==> config.mk <==
export PLATFORM = ihp-sg13g2
export DESIGN_NAME = vga_timing_gen
export DESIGN_NICKNAME = d
export VERILOG_FILES = /design/src/rtl/vga_timing_gen.sv
export SDC_FILE = /design/constraint.sdc
export NUM_CORES = 1
export LEC_CHECK = 0
export ABC_AREA = 1
export CAP_MARGIN = 10
export CORE_AREA = 20 20 147 150
export CTS_BUF_LIST = sg13g2_buf_4 sg13g2_buf_8
export DETAILED_ROUTE_END_ITERATION = 7
export DIE_AREA = 0 0 167 170
export DONT_BUFFER_PORTS = 1
export GPL_ROUTABILITY_DRIVEN = 0
export MAX_ROUTING_LAYER = Metal4
export PLACE_DENSITY = 0.55
export SLEW_MARGIN = 40
export SYNTH_ARGS = -nofsm -noshare
export SYNTH_HDL_FRONTEND = slang
export SYNTH_SLANG_ARGS = --single-unit
==> constraint.sdc <==
create_clock -name clk_clk -period 1.3 [get_ports clk_clk]
set_input_delay 0.065 -clock clk_clk [delete_from_list [all_inputs] [get_ports clk_clk]]
set_output_delay 0.065 -clock clk_clk [all_outputs]
set_load 0.02 [all_outputs]
==> src/rtl/vga_timing_gen.sv <==
// VGA raster timing generator: pixel-tick divider, h/v counters, pixel fetch strobe and a
// tick-advanced pipeline that lines blanking/syncs up with colour returned by a fixed-latency source.
module vga_timing_gen #(
    parameter int   H_ACTIVE = 640,
    parameter int   H_FP     = 16,
    parameter int   H_SYNC   = 96,
    parameter int   H_BP     = 48,
    parameter int   V_ACTIVE = 480,
    parameter int   V_FP     = 10,
    parameter int   V_SYNC   = 2,
    parameter int   V_BP     = 33,
    parameter int   COLOR_W  = 4,
    parameter int   PIX_DIV  = 2,
    parameter int   RD_LAT   = 2,
    parameter logic HS_POL   = 1'b0,
    parameter logic VS_POL   = 1'b0
) (
    input  logic                          clk_clk,
    input  logic                          reset_reset,
    input  logic                          enable,
    output logic                          pix_req,
    output logic [$clog2(H_ACTIVE)-1:0]   pix_x,
    output logic [$clog2(V_ACTIVE)-1:0]   pix_y,
    input  logic [3*COLOR_W-1:0]          pix_rgb,
    output logic [COLOR_W-1:0]            vga_port_red,
    output logic [COLOR_W-1:0]            vga_port_green,
    output logic [COLOR_W-1:0]            vga_port_blue,
    output logic                          vga_port_hs,
    output logic                          vga_port_vs,
    output logic                          frame_start
);
    localparam int H_TOTAL = H_ACTIVE + H_FP + H_SYNC + H_BP;
    localparam int V_TOTAL = V_ACTIVE + V_FP + V_SYNC + V_BP;
    localparam int HW      = $clog2(H_TOTAL);
    localparam int VW      = $clog2(V_TOTAL);
    localparam int XW      = $clog2(H_ACTIVE);
    localparam int YW      = $clog2(V_ACTIVE);
    localparam int DW      = (PIX_DIV > 1) ? $clog2(PIX_DIV) : 1;
    // One stage covers the pix_req register itself, the rest the source read latency.
    localparam int PD      = RD_LAT + 1;

    if (H_ACTIVE == 0 || H_FP == 0 || H_SYNC == 0 || H_BP == 0 ||
        V_ACTIVE == 0 || V_FP == 0 || V_SYNC == 0 || V_BP == 0 ||
        PIX_DIV < 1 || PIX_DIV > 8 || RD_LAT < 0 || RD_LAT > 4) begin : g_bad_params
        $error("vga_timing_gen: illegal timing parameters");
    end

    logic [DW-1:0] div_cnt;
    logic [HW-1:0] h_cnt;
    logic [VW-1:0] v_cnt;
    logic          tick, h_wrap, v_wrap, active, hs_raw, vs_raw;
    logic [PD-1:0] act_pipe, hs_pipe, vs_pipe;

    always_comb begin
        tick   = enable && (div_cnt == '0);
        h_wrap = (h_cnt == HW'(H_TOTAL - 1));
        v_wrap = (v_cnt == VW'(V_TOTAL - 1));
        active = (h_cnt < HW'(H_ACTIVE)) && (v_cnt < VW'(V_ACTIVE));
        hs_raw = (h_cnt >= HW'(H_ACTIVE + H_FP)) && (h_cnt < HW'(H_ACTIVE + H_FP + H_SYNC));
        vs_raw = (v_cnt >= VW'(V_ACTIVE + V_FP)) && (v_cnt < VW'(V_ACTIVE + V_FP + V_SYNC));
    end

    always_ff @(posedge clk_clk) begin
        if (reset_reset || !enable) begin
            div_cnt <= '0;
        end else if (div_cnt == DW'(PIX_DIV - 1)) begin
            div_cnt <= '0;
        end else begin
            div_cnt <= div_cnt + DW'(1);
        end
    end

    always_ff @(posedge clk_clk) begin
        if (reset_reset || !enable) begin
            h_cnt <= '0;
            v_cnt <= '0;
        end else if (tick) begin
            if (h_wrap) begin
                h_cnt <= '0;
                v_cnt <= v_wrap ? '0 : v_cnt + VW'(1);
            end else begin
                h_cnt <= h_cnt + HW'(1);
            end
        end
    end

    always_ff @(posedge clk_clk) begin
        if (reset_reset || !enable) begin
            act_pipe <= '0;
            hs_pipe  <= '0;
            vs_pipe  <= '0;
        end else if (tick) begin
            for (int i = PD - 1; i > 0; i--) begin
                act_pipe[i] <= act_pipe[i-1];
                hs_pipe[i]  <= hs_pipe[i-1];
                vs_pipe[i]  <= vs_pipe[i-1];
            end
            act_pipe[0] <= active;
            hs_pipe[0]  <= hs_raw;
            vs_pipe[0]  <= vs_raw;
        end
    end

    // pix_req is a one-cycle strobe with no back-pressure: the source must present the
    // matching pix_rgb on the tick RD_LAT ticks after the tick on which it sees pix_req.
    always_ff @(posedge clk_clk) begin
        if (reset_reset) begin
            pix_req     <= 1'b0;
            frame_start <= 1'b0;
            pix_x       <= '0;
            pix_y       <= '0;
        end else begin
            pix_req     <= tick && active;
            frame_start <= tick && (h_cnt == '0) && (v_cnt == '0);
            if (tick && active) begin
                pix_x <= h_cnt[XW-1:0];
                pix_y <= v_cnt[YW-1:0];
            end
        end
    end

    always_ff @(posedge clk_clk) begin
        if (reset_reset || !enable) begin
            vga_port_red   <= '0;
            vga_port_green <= '0;
            vga_port_blue  <= '0;
            vga_port_hs    <= ~HS_POL;
            vga_port_vs    <= ~VS_POL;
        end else if (tick) begin
            vga_port_red   <= act_pipe[PD-1] ? pix_rgb[3*COLOR_W-1 -: COLOR_W] : '0;
            vga_port_green <= act_pipe[PD-1] ? pix_rgb[2*COLOR_W-1 -: COLOR_W] : '0;
            vga_port_blue  <= act_pipe[PD-1] ? pix_rgb[COLOR_W-1:0]            : '0;
            vga_port_hs    <= hs_pipe[PD-1] ? HS_POL : ~HS_POL;
            vga_port_vs    <= vs_pipe[PD-1] ? VS_POL : ~VS_POL;
        end
    end
endmodule

==> metrics, run 1 <==
status=finished, violations left; failing checks=fanout limit; Sum Neg Setup Slack=0 ns; Yosys top cell area share=0.580; Slew headroom=0.898; maximum vdd drop=23400 uV; clock sink count=65; global-route wire length before repair=16.4 mm; Placed Area=0.00607 sq mm; vias per inst=approximately 5.3; CTS tree=built; period utilisation layout=0.893; die area=0.0284 sq mm; HP Class=in2reg; CP Launch Type=flip-flop; leakage power=588 nW; core outline area=approximately 0.016 sq mm; post-route cell area=0.00680 sq mm; crit-path max FO=8; nets@finish=480; Die Wd=167 microns; starting density of the core=0.347; Synth area leader=dfrbpq_1; tap cells=0; routed via count=2535; Detailed Place HPWL=between 7 and 8 mm; Mean Syn Cell Area=15.9 sq um; pins over their fanout limit=1; leading cell type by number of instances after synthesis=dfrbpq_1; Die Y=~170 microns; clock root cell=buf_4; DRT antenna net count=0; CP arrival=1.37 ns; crit end category=flip-flop; Seq/Total Area, Yosys=0.580; DRT Pass-1 Iters=4; initial antenna violation count=0; Worst Path Class, Setup=reg2reg; FMAX=0.862 GHz; Metal3 WL=4.81 mm; Final Setup Violations=0; Worst Max-Slew Pin Slew=between 0.2 and 0.3 ns; boundary pin count=50; vias in the first global route=2614; Top FF cell, synth=dfrbpq_1; # DRC=0; PostCTS Resize Cnt=0; Tot Pwr=~4.6 mW; GRT overflow=0; fin crit period=roughly 1.2 ns; Clock Skew=0.00971 ns; worst-skew pair later-pin latency=0.33 ns; Mapped Area=0.00549 sq mm; final wirelength=a little over 10 mm; Area growth syn-to-layout=24.0%; port bufs=0; Max Slew Vio Count=0; worst endpoint required time=roughly 1.5 ns; Seq cells post-synth=65; final design utilization=0.430; pin count of the biggest net entering global routing=17; synth top area cells=dfrbpq_1 58%, a21oi_1 8.9%, nor2_1 5.3%; clock-pin slew on the worst setup and hold paths=0.03 ns; Clock Path Buffers=2; Final Hold Fails=0; H-tree depth=4; floorplan row count=33; starting DRC count in detailed routing=107; layout cell share with drive strength beyond 1=0.0544; wire length on Metal4=93 microns; Unique masters post-synth=22; PD cells=about 670 mW/mm^2; GR Util All Layers=0.0709; routed length on Metal2=5.27 mm; CTS Buf Count=17; Post-synth top cells=65 x dfrbpq_1, 54 x a21oi_1, 43 x inv_1, 40 x nor2_1, 36 x nand2_1; Syn Inst Count=approximately 350; max-cap violations=0; ant diodes=0; Avg WL per Cell=21.3 microns; RSZ-0062 raised after global routing=no; number of synthesis warnings=1
what timing repair did:
item | in CTS | in global routing
endpoints found under the hold margin | 26 | 0
endpoints found under the setup margin | 0 | 4
setup buffers | 0 | 4
hold buffers | 14 | 0
path summary, 6_finish.rpt:
kind                                 start                  endpoint  slack [ns]  cells after the start
setup / recovery     v_cnt[6]$_SDFFE_PP0P_     pix_x[7]$_SDFFE_PP0P_        0.14                      7
hold / removal                 reset_reset     pix_y[7]$_SDFFE_PP0P_        0.24                      2
setup reg to reg     v_cnt[6]$_SDFFE_PP0P_     pix_x[7]$_SDFFE_PP0P_        0.14                      7
hold reg to reg   act_pipe[1]$_SDFFE_PP0P_  act_pipe[1]$_SDFFE_PP0P_        0.30                      2
stage by stage:
| step | std cells | hold slack, ns | setup slack, ns |
|---|---|---|---|
| global route | 478 | 0.212 | 0.00880 |
| floorplan | 410 | 0.118 | 0.277 |
| CTS | 474 | 0.227 | 0.139 |
| finish | 478 | 0.245 | 0.140 |
| detailed placement | 428 | 0.125 | 0.152 |
| global placement | 428 | 0.121 | 0.169 |
worst max-delay path: stages (launching register included):
cell and delay, ns:
dfrbpq_1 0.24, nand2_1 0.09, nor2_1 0.08, nand2_1 0.10, nand2_1 0.13, buf_1 0.18, buf_1 0.14, a21oi_1 0.08
flip-flops by register name, summed over array words and instances, names as in the netlist:
| name | count |
|---|---|
| h_cnt | 10 |
| pix_x | 10 |
| v_cnt | 10 |
| pix_y | 9 |
| vga_port_blue | 4 |
| vga_port_green | 4 |
| vga_port_red | 4 |
| act_pipe | 3 |
| hs_pipe | 3 |
| vs_pipe | 3 |
| div_cnt | 1 |
| frame_start | 1 |
| pix_req | 1 |
| vga_port_hs | 1 |
| vga_port_vs | 1 |
cell type report:
type	count	area (sq um)
clock inverters	15	81.6
repair buffers	49	490
fillers	989	9000
flip-flops and latches	65	3180
multi-input cells	222	1930
clock buffers	17	392
inverters	45	252
tie cells	65	472
report_power, final:
part	total [mW]	switching, mW	internal, mW
Clock	1.57	0.613	0.961
Sequential	2.83	0.0525	2.78
Combinational	0.191	0.122	0.0686
placed cells by master, fill, tap and decap left out, types with 2 or more instances in the layout:
master	netlist	routed
o21ai_1	32	32
tiehi	1	65
dfrbpq_1	65	65
nand2b_1	4	4
nor2b_2	2	2
nand2_1	36	36
buf_8	1	16
buf_1	12	34
nor2_1	40	40
nor2b_1	4	4
nand2_2	3	3
xnor2_1	5	5
inv_1	43	58
a21oi_1	54	54
buf_4	0	2
nor3_1	25	25
nor4_1	3	3
dlygate4sd3_1	0	14
nand4_1	3	3
nand3_1	9	9
per-layer routing:
layer   share of wire  global-route usage  vias up
Metal1              -                   -     1378
Metal3           0.47              0.0865       24
Metal2           0.52               0.121     1133
Metal4         0.0091                   0        0
Metal5              0                   -        -
kinds of logic (layout without fill, tap and decap cells):
logic type / count (synthesis) / count (layout) / share of synthesized area
AO/OA/AOI/OAI: 86 / 86 / 0.142
buffers and inverters: 58 / 126 / 0.0661
other: 1 / 65 / 0.00132
flip-flops: 65 / 65 / 0.580
XOR/XNOR: 5 / 5 / 0.0132
AND/OR/NAND/NOR: 131 / 131 / 0.197
(Power assumes the default switching activity.)
==> run 2: changes to the inputs <==
--- a/config.mk
+++ b/config.mk
@@ -14,7 +14,6 @@
 export DONT_BUFFER_PORTS = 1
 export GPL_ROUTABILITY_DRIVEN = 0
 export MAX_ROUTING_LAYER = Metal4
-export PLACE_DENSITY = 0.55
 export SLEW_MARGIN = 40
 export SYNTH_ARGS = -nofsm -noshare
 export SYNTH_HDL_FRONTEND = slang
==> run 2 against run 1 <==
Effect of this change: the run still ends with fanout limit unresolved; non-clock buffer count shrank 8; clock-buffer cell count is the same; combinational power about the same; sequential power barely moved; cell area decreased by 0.64%; critical path type unchanged; critical path depth is 1 higher; maximum frequency down 2.1%; final cell count is 1.7% lower; clock power about the same; via count shrank 1.9%; highest routed layer unchanged; power is 0.22% lower; largest cell class unchanged; routed wire length shrank 1.6%.
==> metrics, run 2 (synthesis gave the netlist of run 1 again) <==
status=finished, violations left; failing checks=fanout limit; gr busiest metal=Metal2; final wirelength=approximately 10 mm; GRT overflow=0; crit-path max FO=6; Tot Pwr=4.58 mW; worst-skew pair later-pin latency=0.33 ns; max-cap violations=0; FMAX=0.843 GHz; Hold Path Stages=2; H-tree depth=4; Crit path largest cell delay=0.26 ns; Die Y=between 150 and 200 microns; DRT antenna net count=0; CTS tree=built; most frequent cells in the layout=65 x dfrbpq_1, 65 x tiehi, 58 x inv_1; Most common cell on crit path=nand2_1; RSZ-0062 raised after global routing=no; DRT Pass-1 Iters=4; Placed Instances=421; initial antenna violation count=0; Metal3 GRT Util=0.0814; largest registers=h_cnt (10), pix_x (10), v_cnt (10); CTS Buf Count=17; Metal4 Use GR=0; Detailed Place HPWL=approximately 7.5 mm; period utilisation layout=0.912; maximum vdd drop=10600 uV; worst endpoint required time=1.51 ns; hold_sp=reset_reset; Non-Filler Instances=470; Hold EP=pix_y[7]$_SDFFE_PP0P_; HP Class=in2reg; fin crit period=~1.2 ns; nets@finish=~470; delay-heaviest family, CP=simple AND/OR/NAND/NOR gates; endpoint of the worst register-to-register path=v_cnt[9]$_SDFFE_PP0P_; Avg WL per Cell=~21 microns; CP arrival=1.40 ns; clock sink count=65; starting density of the core=0.347; Final Hold Fails=0; Area growth syn-to-layout=23.2%; global-route wire length before repair=15.8 mm; worst path cell trace=nand2_1, nor2_1, nand2_1, nor2_1, nand2_2, nand2_1, nand2_1, nor2b_2; post-route cell area=0.00676 sq mm; clock-pin slew on the worst setup and hold paths=~0.030 ns; pin count of the biggest net entering global routing=17; final design utilization=0.428; Placed Area=0.00603 sq mm; Slew headroom=0.921; vias in the first global route=2499; tap cells=0; Metal2 usage=0.121; crit path buf inv count=0; Sum Neg Setup Slack=0 ns; crit end category=flip-flop; worst reg2reg startpoint=v_cnt[3]$_SDFFE_PP0P_; routed via count=2486; boundary pin count=50; die area=0.0284 sq mm; port bufs=0; Worst Path Class, Setup=reg2reg; core outline area=0.0158 sq mm; starting DRC count in detailed routing=136; clock root cell=buf_4; worst-case reg-to-reg path depth=8; Worst Max-Slew Pin Slew=0.199 ns; Max Slew Vio Count=0; R2R Setup Slk=between 0.1 and 0.15 ns; Clock Path Buffers=2; Die Wd=approximately 170 microns; slowest CP cell=dfrbpq_1; PD cells=678 mW/mm^2; ant diodes=0; CP Launch Type=flip-flop; floorplan row count=33; GR Util All Layers=0.0688; pins over their fanout limit=1; layout cell share with drive strength beyond 1=0.0638; # DRC=0; leakage power=593 nW; Clock Skew=roughly 0.0038 ns; Final Setup Violations=0; vias per inst=5.29
## run 2: worst max-delay path by stage
| stage | slack (ns) | start | to | cells after the start |
|---|---|---|---|---|
| finish | 0.11 | v_cnt[3]$_SDFFE_PP0P_ | v_cnt[9]$_SDFFE_PP0P_ | 8 |
| detailed placement | 0.12 | h_cnt[4]$_SDFFE_PP0P_ | v_cnt[4]$_SDFFE_PP0P_ | 9 |
| global route | 0.01 | v_cnt[3]$_SDFFE_PP0P_ | v_cnt[9]$_SDFFE_PP0P_ | 8 |
| global placement | 0.10 | h_cnt[4]$_SDFFE_PP0P_ | v_cnt[4]$_SDFFE_PP0P_ | 9 |
| floorplan | 0.28 | div_cnt$_SDFF_PP0_ | v_cnt[9]$_SDFFE_PP0P_ | 10 |
| CTS | 0.11 | h_cnt[4]$_SDFFE_PP0P_ | v_cnt[4]$_SDFFE_PP0P_ | 9 |
## run 2: routing by layer
layer / up-vias / wire, microns
Metal1: 1355 / -
Metal2: 1077 / 4980
Metal3: 54 / 4690
Metal4: 0 / 341
Metal5: - / 0
## run 2: cell type report
type	count	area [sq um]
fill	969	9050
tie	65	472
clock inverter	15	81.6
sequential	65	3180
clock buffer	17	392
timing repair buffer	41	443
multi-input combinational	222	1940
inverter	45	252
## run 2: report_power, final
group	total (mW)	internal [mW]	switching, mW
sequential	2.83	2.78	0.0544
combinational	0.191	0.0693	0.121
clock	1.56	0.961	0.600
total	4.58	3.81	0.776
## run 2: metrics by stage
stage	hold WS, ns	setup slack [ns]
after CTS	0.229	0.112
after floorplan	0.118	0.277
final	0.248	0.114
after global placement	0.121	0.102
after global routing	0.223	0.0127
after detailed placement	0.123	0.117
## run 2: worst reg2reg max path, stage delays in order, from the launching register on
cell and delay, ns:
dfrbpq_1 0.26, nand2_1 0.13, nor2_1 0.13, nand2_1 0.18, nor2_1 0.15, nand2_2 0.08
nand2_1 0.04, nand2_1 0.06, nor2b_2 0.05
## run 2: timing repair
| action | CTS | global route |
|---|---|---|
| hold buffers | 14 | 0 |
| setup buffers | 0 | 3 |
| endpoints found under the setup margin | 0 | 4 |
| resized for setup | 0 | 1 |
| hold endpoints to repair | 24 | 0 |
==> run 3: changes to the inputs <==
--- a/config.mk
+++ b/config.mk
@@ -6,7 +6,7 @@
 export NUM_CORES = 1
 export LEC_CHECK = 0
 export ABC_AREA = 1
-export CAP_MARGIN = 10
+export CAP_MARGIN = 20
 export CORE_AREA = 20 20 147 150
 export CTS_BUF_LIST = sg13g2_buf_4 sg13g2_buf_8
 export DETAILED_ROUTE_END_ITERATION = 7
@@ -14,6 +14,7 @@
 export DONT_BUFFER_PORTS = 1
 export GPL_ROUTABILITY_DRIVEN = 0
 export MAX_ROUTING_LAYER = Metal4
+export RECOVER_POWER = 100
 export SLEW_MARGIN = 40
 export SYNTH_ARGS = -nofsm -noshare
 export SYNTH_HDL_FRONTEND = slang
==> run 3 against run 2 <==
Effect of this change: the run still ends with fanout limit unresolved; clock power hardly changed; maximum frequency increased by 0.32%; final cell count stayed put; clock-buffer cell count stayed put; first-iteration DRC count grew 2.2%; highest routed layer unchanged.
==> metrics, run 3 (synthesis gave the netlist of run 1 again) <==
status=finished, violations left; failing checks=fanout limit; hold_sp=reset_reset; HP Class=in2reg; die area=0.0284 sq mm; H-tree depth=4; clock sink count=65; maximum vdd drop=~11000 uV; routed via count=2491; Hold Path Stages=2; CTS Buf Count=17; Slew headroom=0.921; clock root cell=buf_4; endpoint of the worst register-to-register path=v_cnt[9]$_SDFFE_PP0P_; worst-case reg-to-reg path depth=8; crit-path max FO=6; Detailed Place HPWL=7.52 mm; Max Slew Vio Count=0; FMAX=0.846 GHz; DRT Pass-1 Iters=4; Die Wd=167 microns; pins over their fanout limit=1; Placed Area=0.00603 sq mm; boundary pin count=50; GRT overflow=0; worst reg2reg startpoint=v_cnt[3]$_SDFFE_PP0P_; GR Util All Layers=0.0688; fin crit period=1.18 ns; most frequent cells in the layout=65 x dfrbpq_1, 65 x tiehi, 59 x inv_1; period utilisation layout=0.909; Area growth syn-to-layout=23.1%; DRT antenna net count=0; Fill cells=971; worst-skew pair later-pin latency=0.33 ns; Hold EP=pix_y[7]$_SDFFE_PP0P_; worst path cell trace=nand2_1, nor2_1, nand2_1, nor2_1, nand2_2, nand2_1, nand2_1, nor2b_2; CTS tree=built; pin count of the biggest net entering global routing=17; slowest CP cell=dfrbpq_1; starting density of the core=0.347; Most common cell on crit path=nand2_1; Worst Path Class, Setup=reg2reg; tap cells=0; Sum Neg Setup Slack=0 ns; R2R Setup Slk=0.12 ns; CP arrival=1.39 ns; clock-pin slew on the worst setup and hold paths=0.03 ns; global-route wire length before repair=15.8 mm; Die Y=170 microns; CP Launch Type=flip-flop; max-cap violations=0; ant diodes=0; Final Setup Violations=0; # DRC=0; vias in the first global route=2499; final wirelength=10.0 mm; port bufs=0; initial antenna violation count=0; largest registers=h_cnt (10), pix_x (10), v_cnt (10); Crit path largest cell delay=~0.26 ns; vias per inst=around 5.3; core outline area=0.0158 sq mm; leakage power=around 590 nW; worst endpoint required time=1.51 ns; Worst Max-Slew Pin Slew=0.198 ns; nets@finish=472; post-route cell area=between 0.006 and 0.007 sq mm; layout cell share with drive strength beyond 1=0.0596; Clock Path Buffers=2; Clock Skew=0.00404 ns; Avg WL per Cell=21.3 microns; PD cells=679 mW/mm^2; floorplan row count=33; Final Hold Fails=0; crit end category=flip-flop; RSZ-0062 raised after global routing=no; starting DRC count in detailed routing=139
==> run 3: cell types whose count changed in the layout (fill, tap and decap cells not counted) <==
cell / previous run / this run
inv_1: 58 / 59
inv_2: 1 / 0
nor2_1: 40 / 41
nor2_2: 1 / 0
==> run 3: critical path, delay by kind of cell (launching register included) <==
| kind | cells | cell delay [ns] |
|---|---|---|
| simple gates | 8 | 0.82 |
| flops | 1 | 0.26 |
==> run 3: layer usage <==
layer	GRT usage	wire, microns	share of wire
Metal5	-	0	0
Metal4	0	356	0.035
Metal3	0.0814	4690	0.47
Metal2	0.121	4990	0.50
==> run 3: timing repair <==
action,4_1_cts,5_1_grt
setup endpoints to repair,0,4
setup buffers,0,3
hold endpoints to repair,24,0
gates resized for setup,0,1
hold buffers,14,0
==> run 3: layout make-up <==
| cell class | count | area [sq um] | area share |
|---|---|---|---|
| tie | 65 | 472 | 0.0698 |
| inverter | 45 | 250 | 0.0371 |
| clock buffer | 17 | 392 | 0.0580 |
| multi-input combinational | 222 | 1930 | 0.286 |
| sequential | 65 | 3180 | 0.471 |
| timing repair buffer | 41 | 443 | 0.0655 |
| clock inverter | 15 | 81.6 | 0.0121 |
==> run 3: through the flow <==
stage	std cells	worst slack [ns]	util	power, mW	hold WS (ns)
2_1_floorplan	410	0.277	-	2.96	0.118
3_3_place_gp	421	0.102	0.382	3.01	0.121
3_5_place_dp	421	0.117	0.382	3.02	0.123
4_1_cts	467	0.112	0.426	4.62	0.229
5_1_grt	470	0.0108	0.427	4.73	0.220
6_report	470	0.118	0.427	4.58	0.239
==> run 3: where the power goes <==
group          switching [mW]  internal, mW
Sequential             0.0543          2.78
Combinational           0.121        0.0692
Clock                   0.602         0.961
==> run 3: worst max path at each step <==
stage | from | end | cells past startpoint
5_1_grt | reset_reset | hs_pipe[0]$_SDFFE_PP0P_ | 7
2_1_floorplan | div_cnt$_SDFF_PP0_ | v_cnt[9]$_SDFFE_PP0P_ | 10
3_5_place_dp | h_cnt[4]$_SDFFE_PP0P_ | v_cnt[4]$_SDFFE_PP0P_ | 9
6_report | v_cnt[3]$_SDFFE_PP0P_ | v_cnt[9]$_SDFFE_PP0P_ | 8
3_3_place_gp | h_cnt[4]$_SDFFE_PP0P_ | v_cnt[4]$_SDFFE_PP0P_ | 9
4_1_cts | h_cnt[4]$_SDFFE_PP0P_ | v_cnt[4]$_SDFFE_PP0P_ | 9
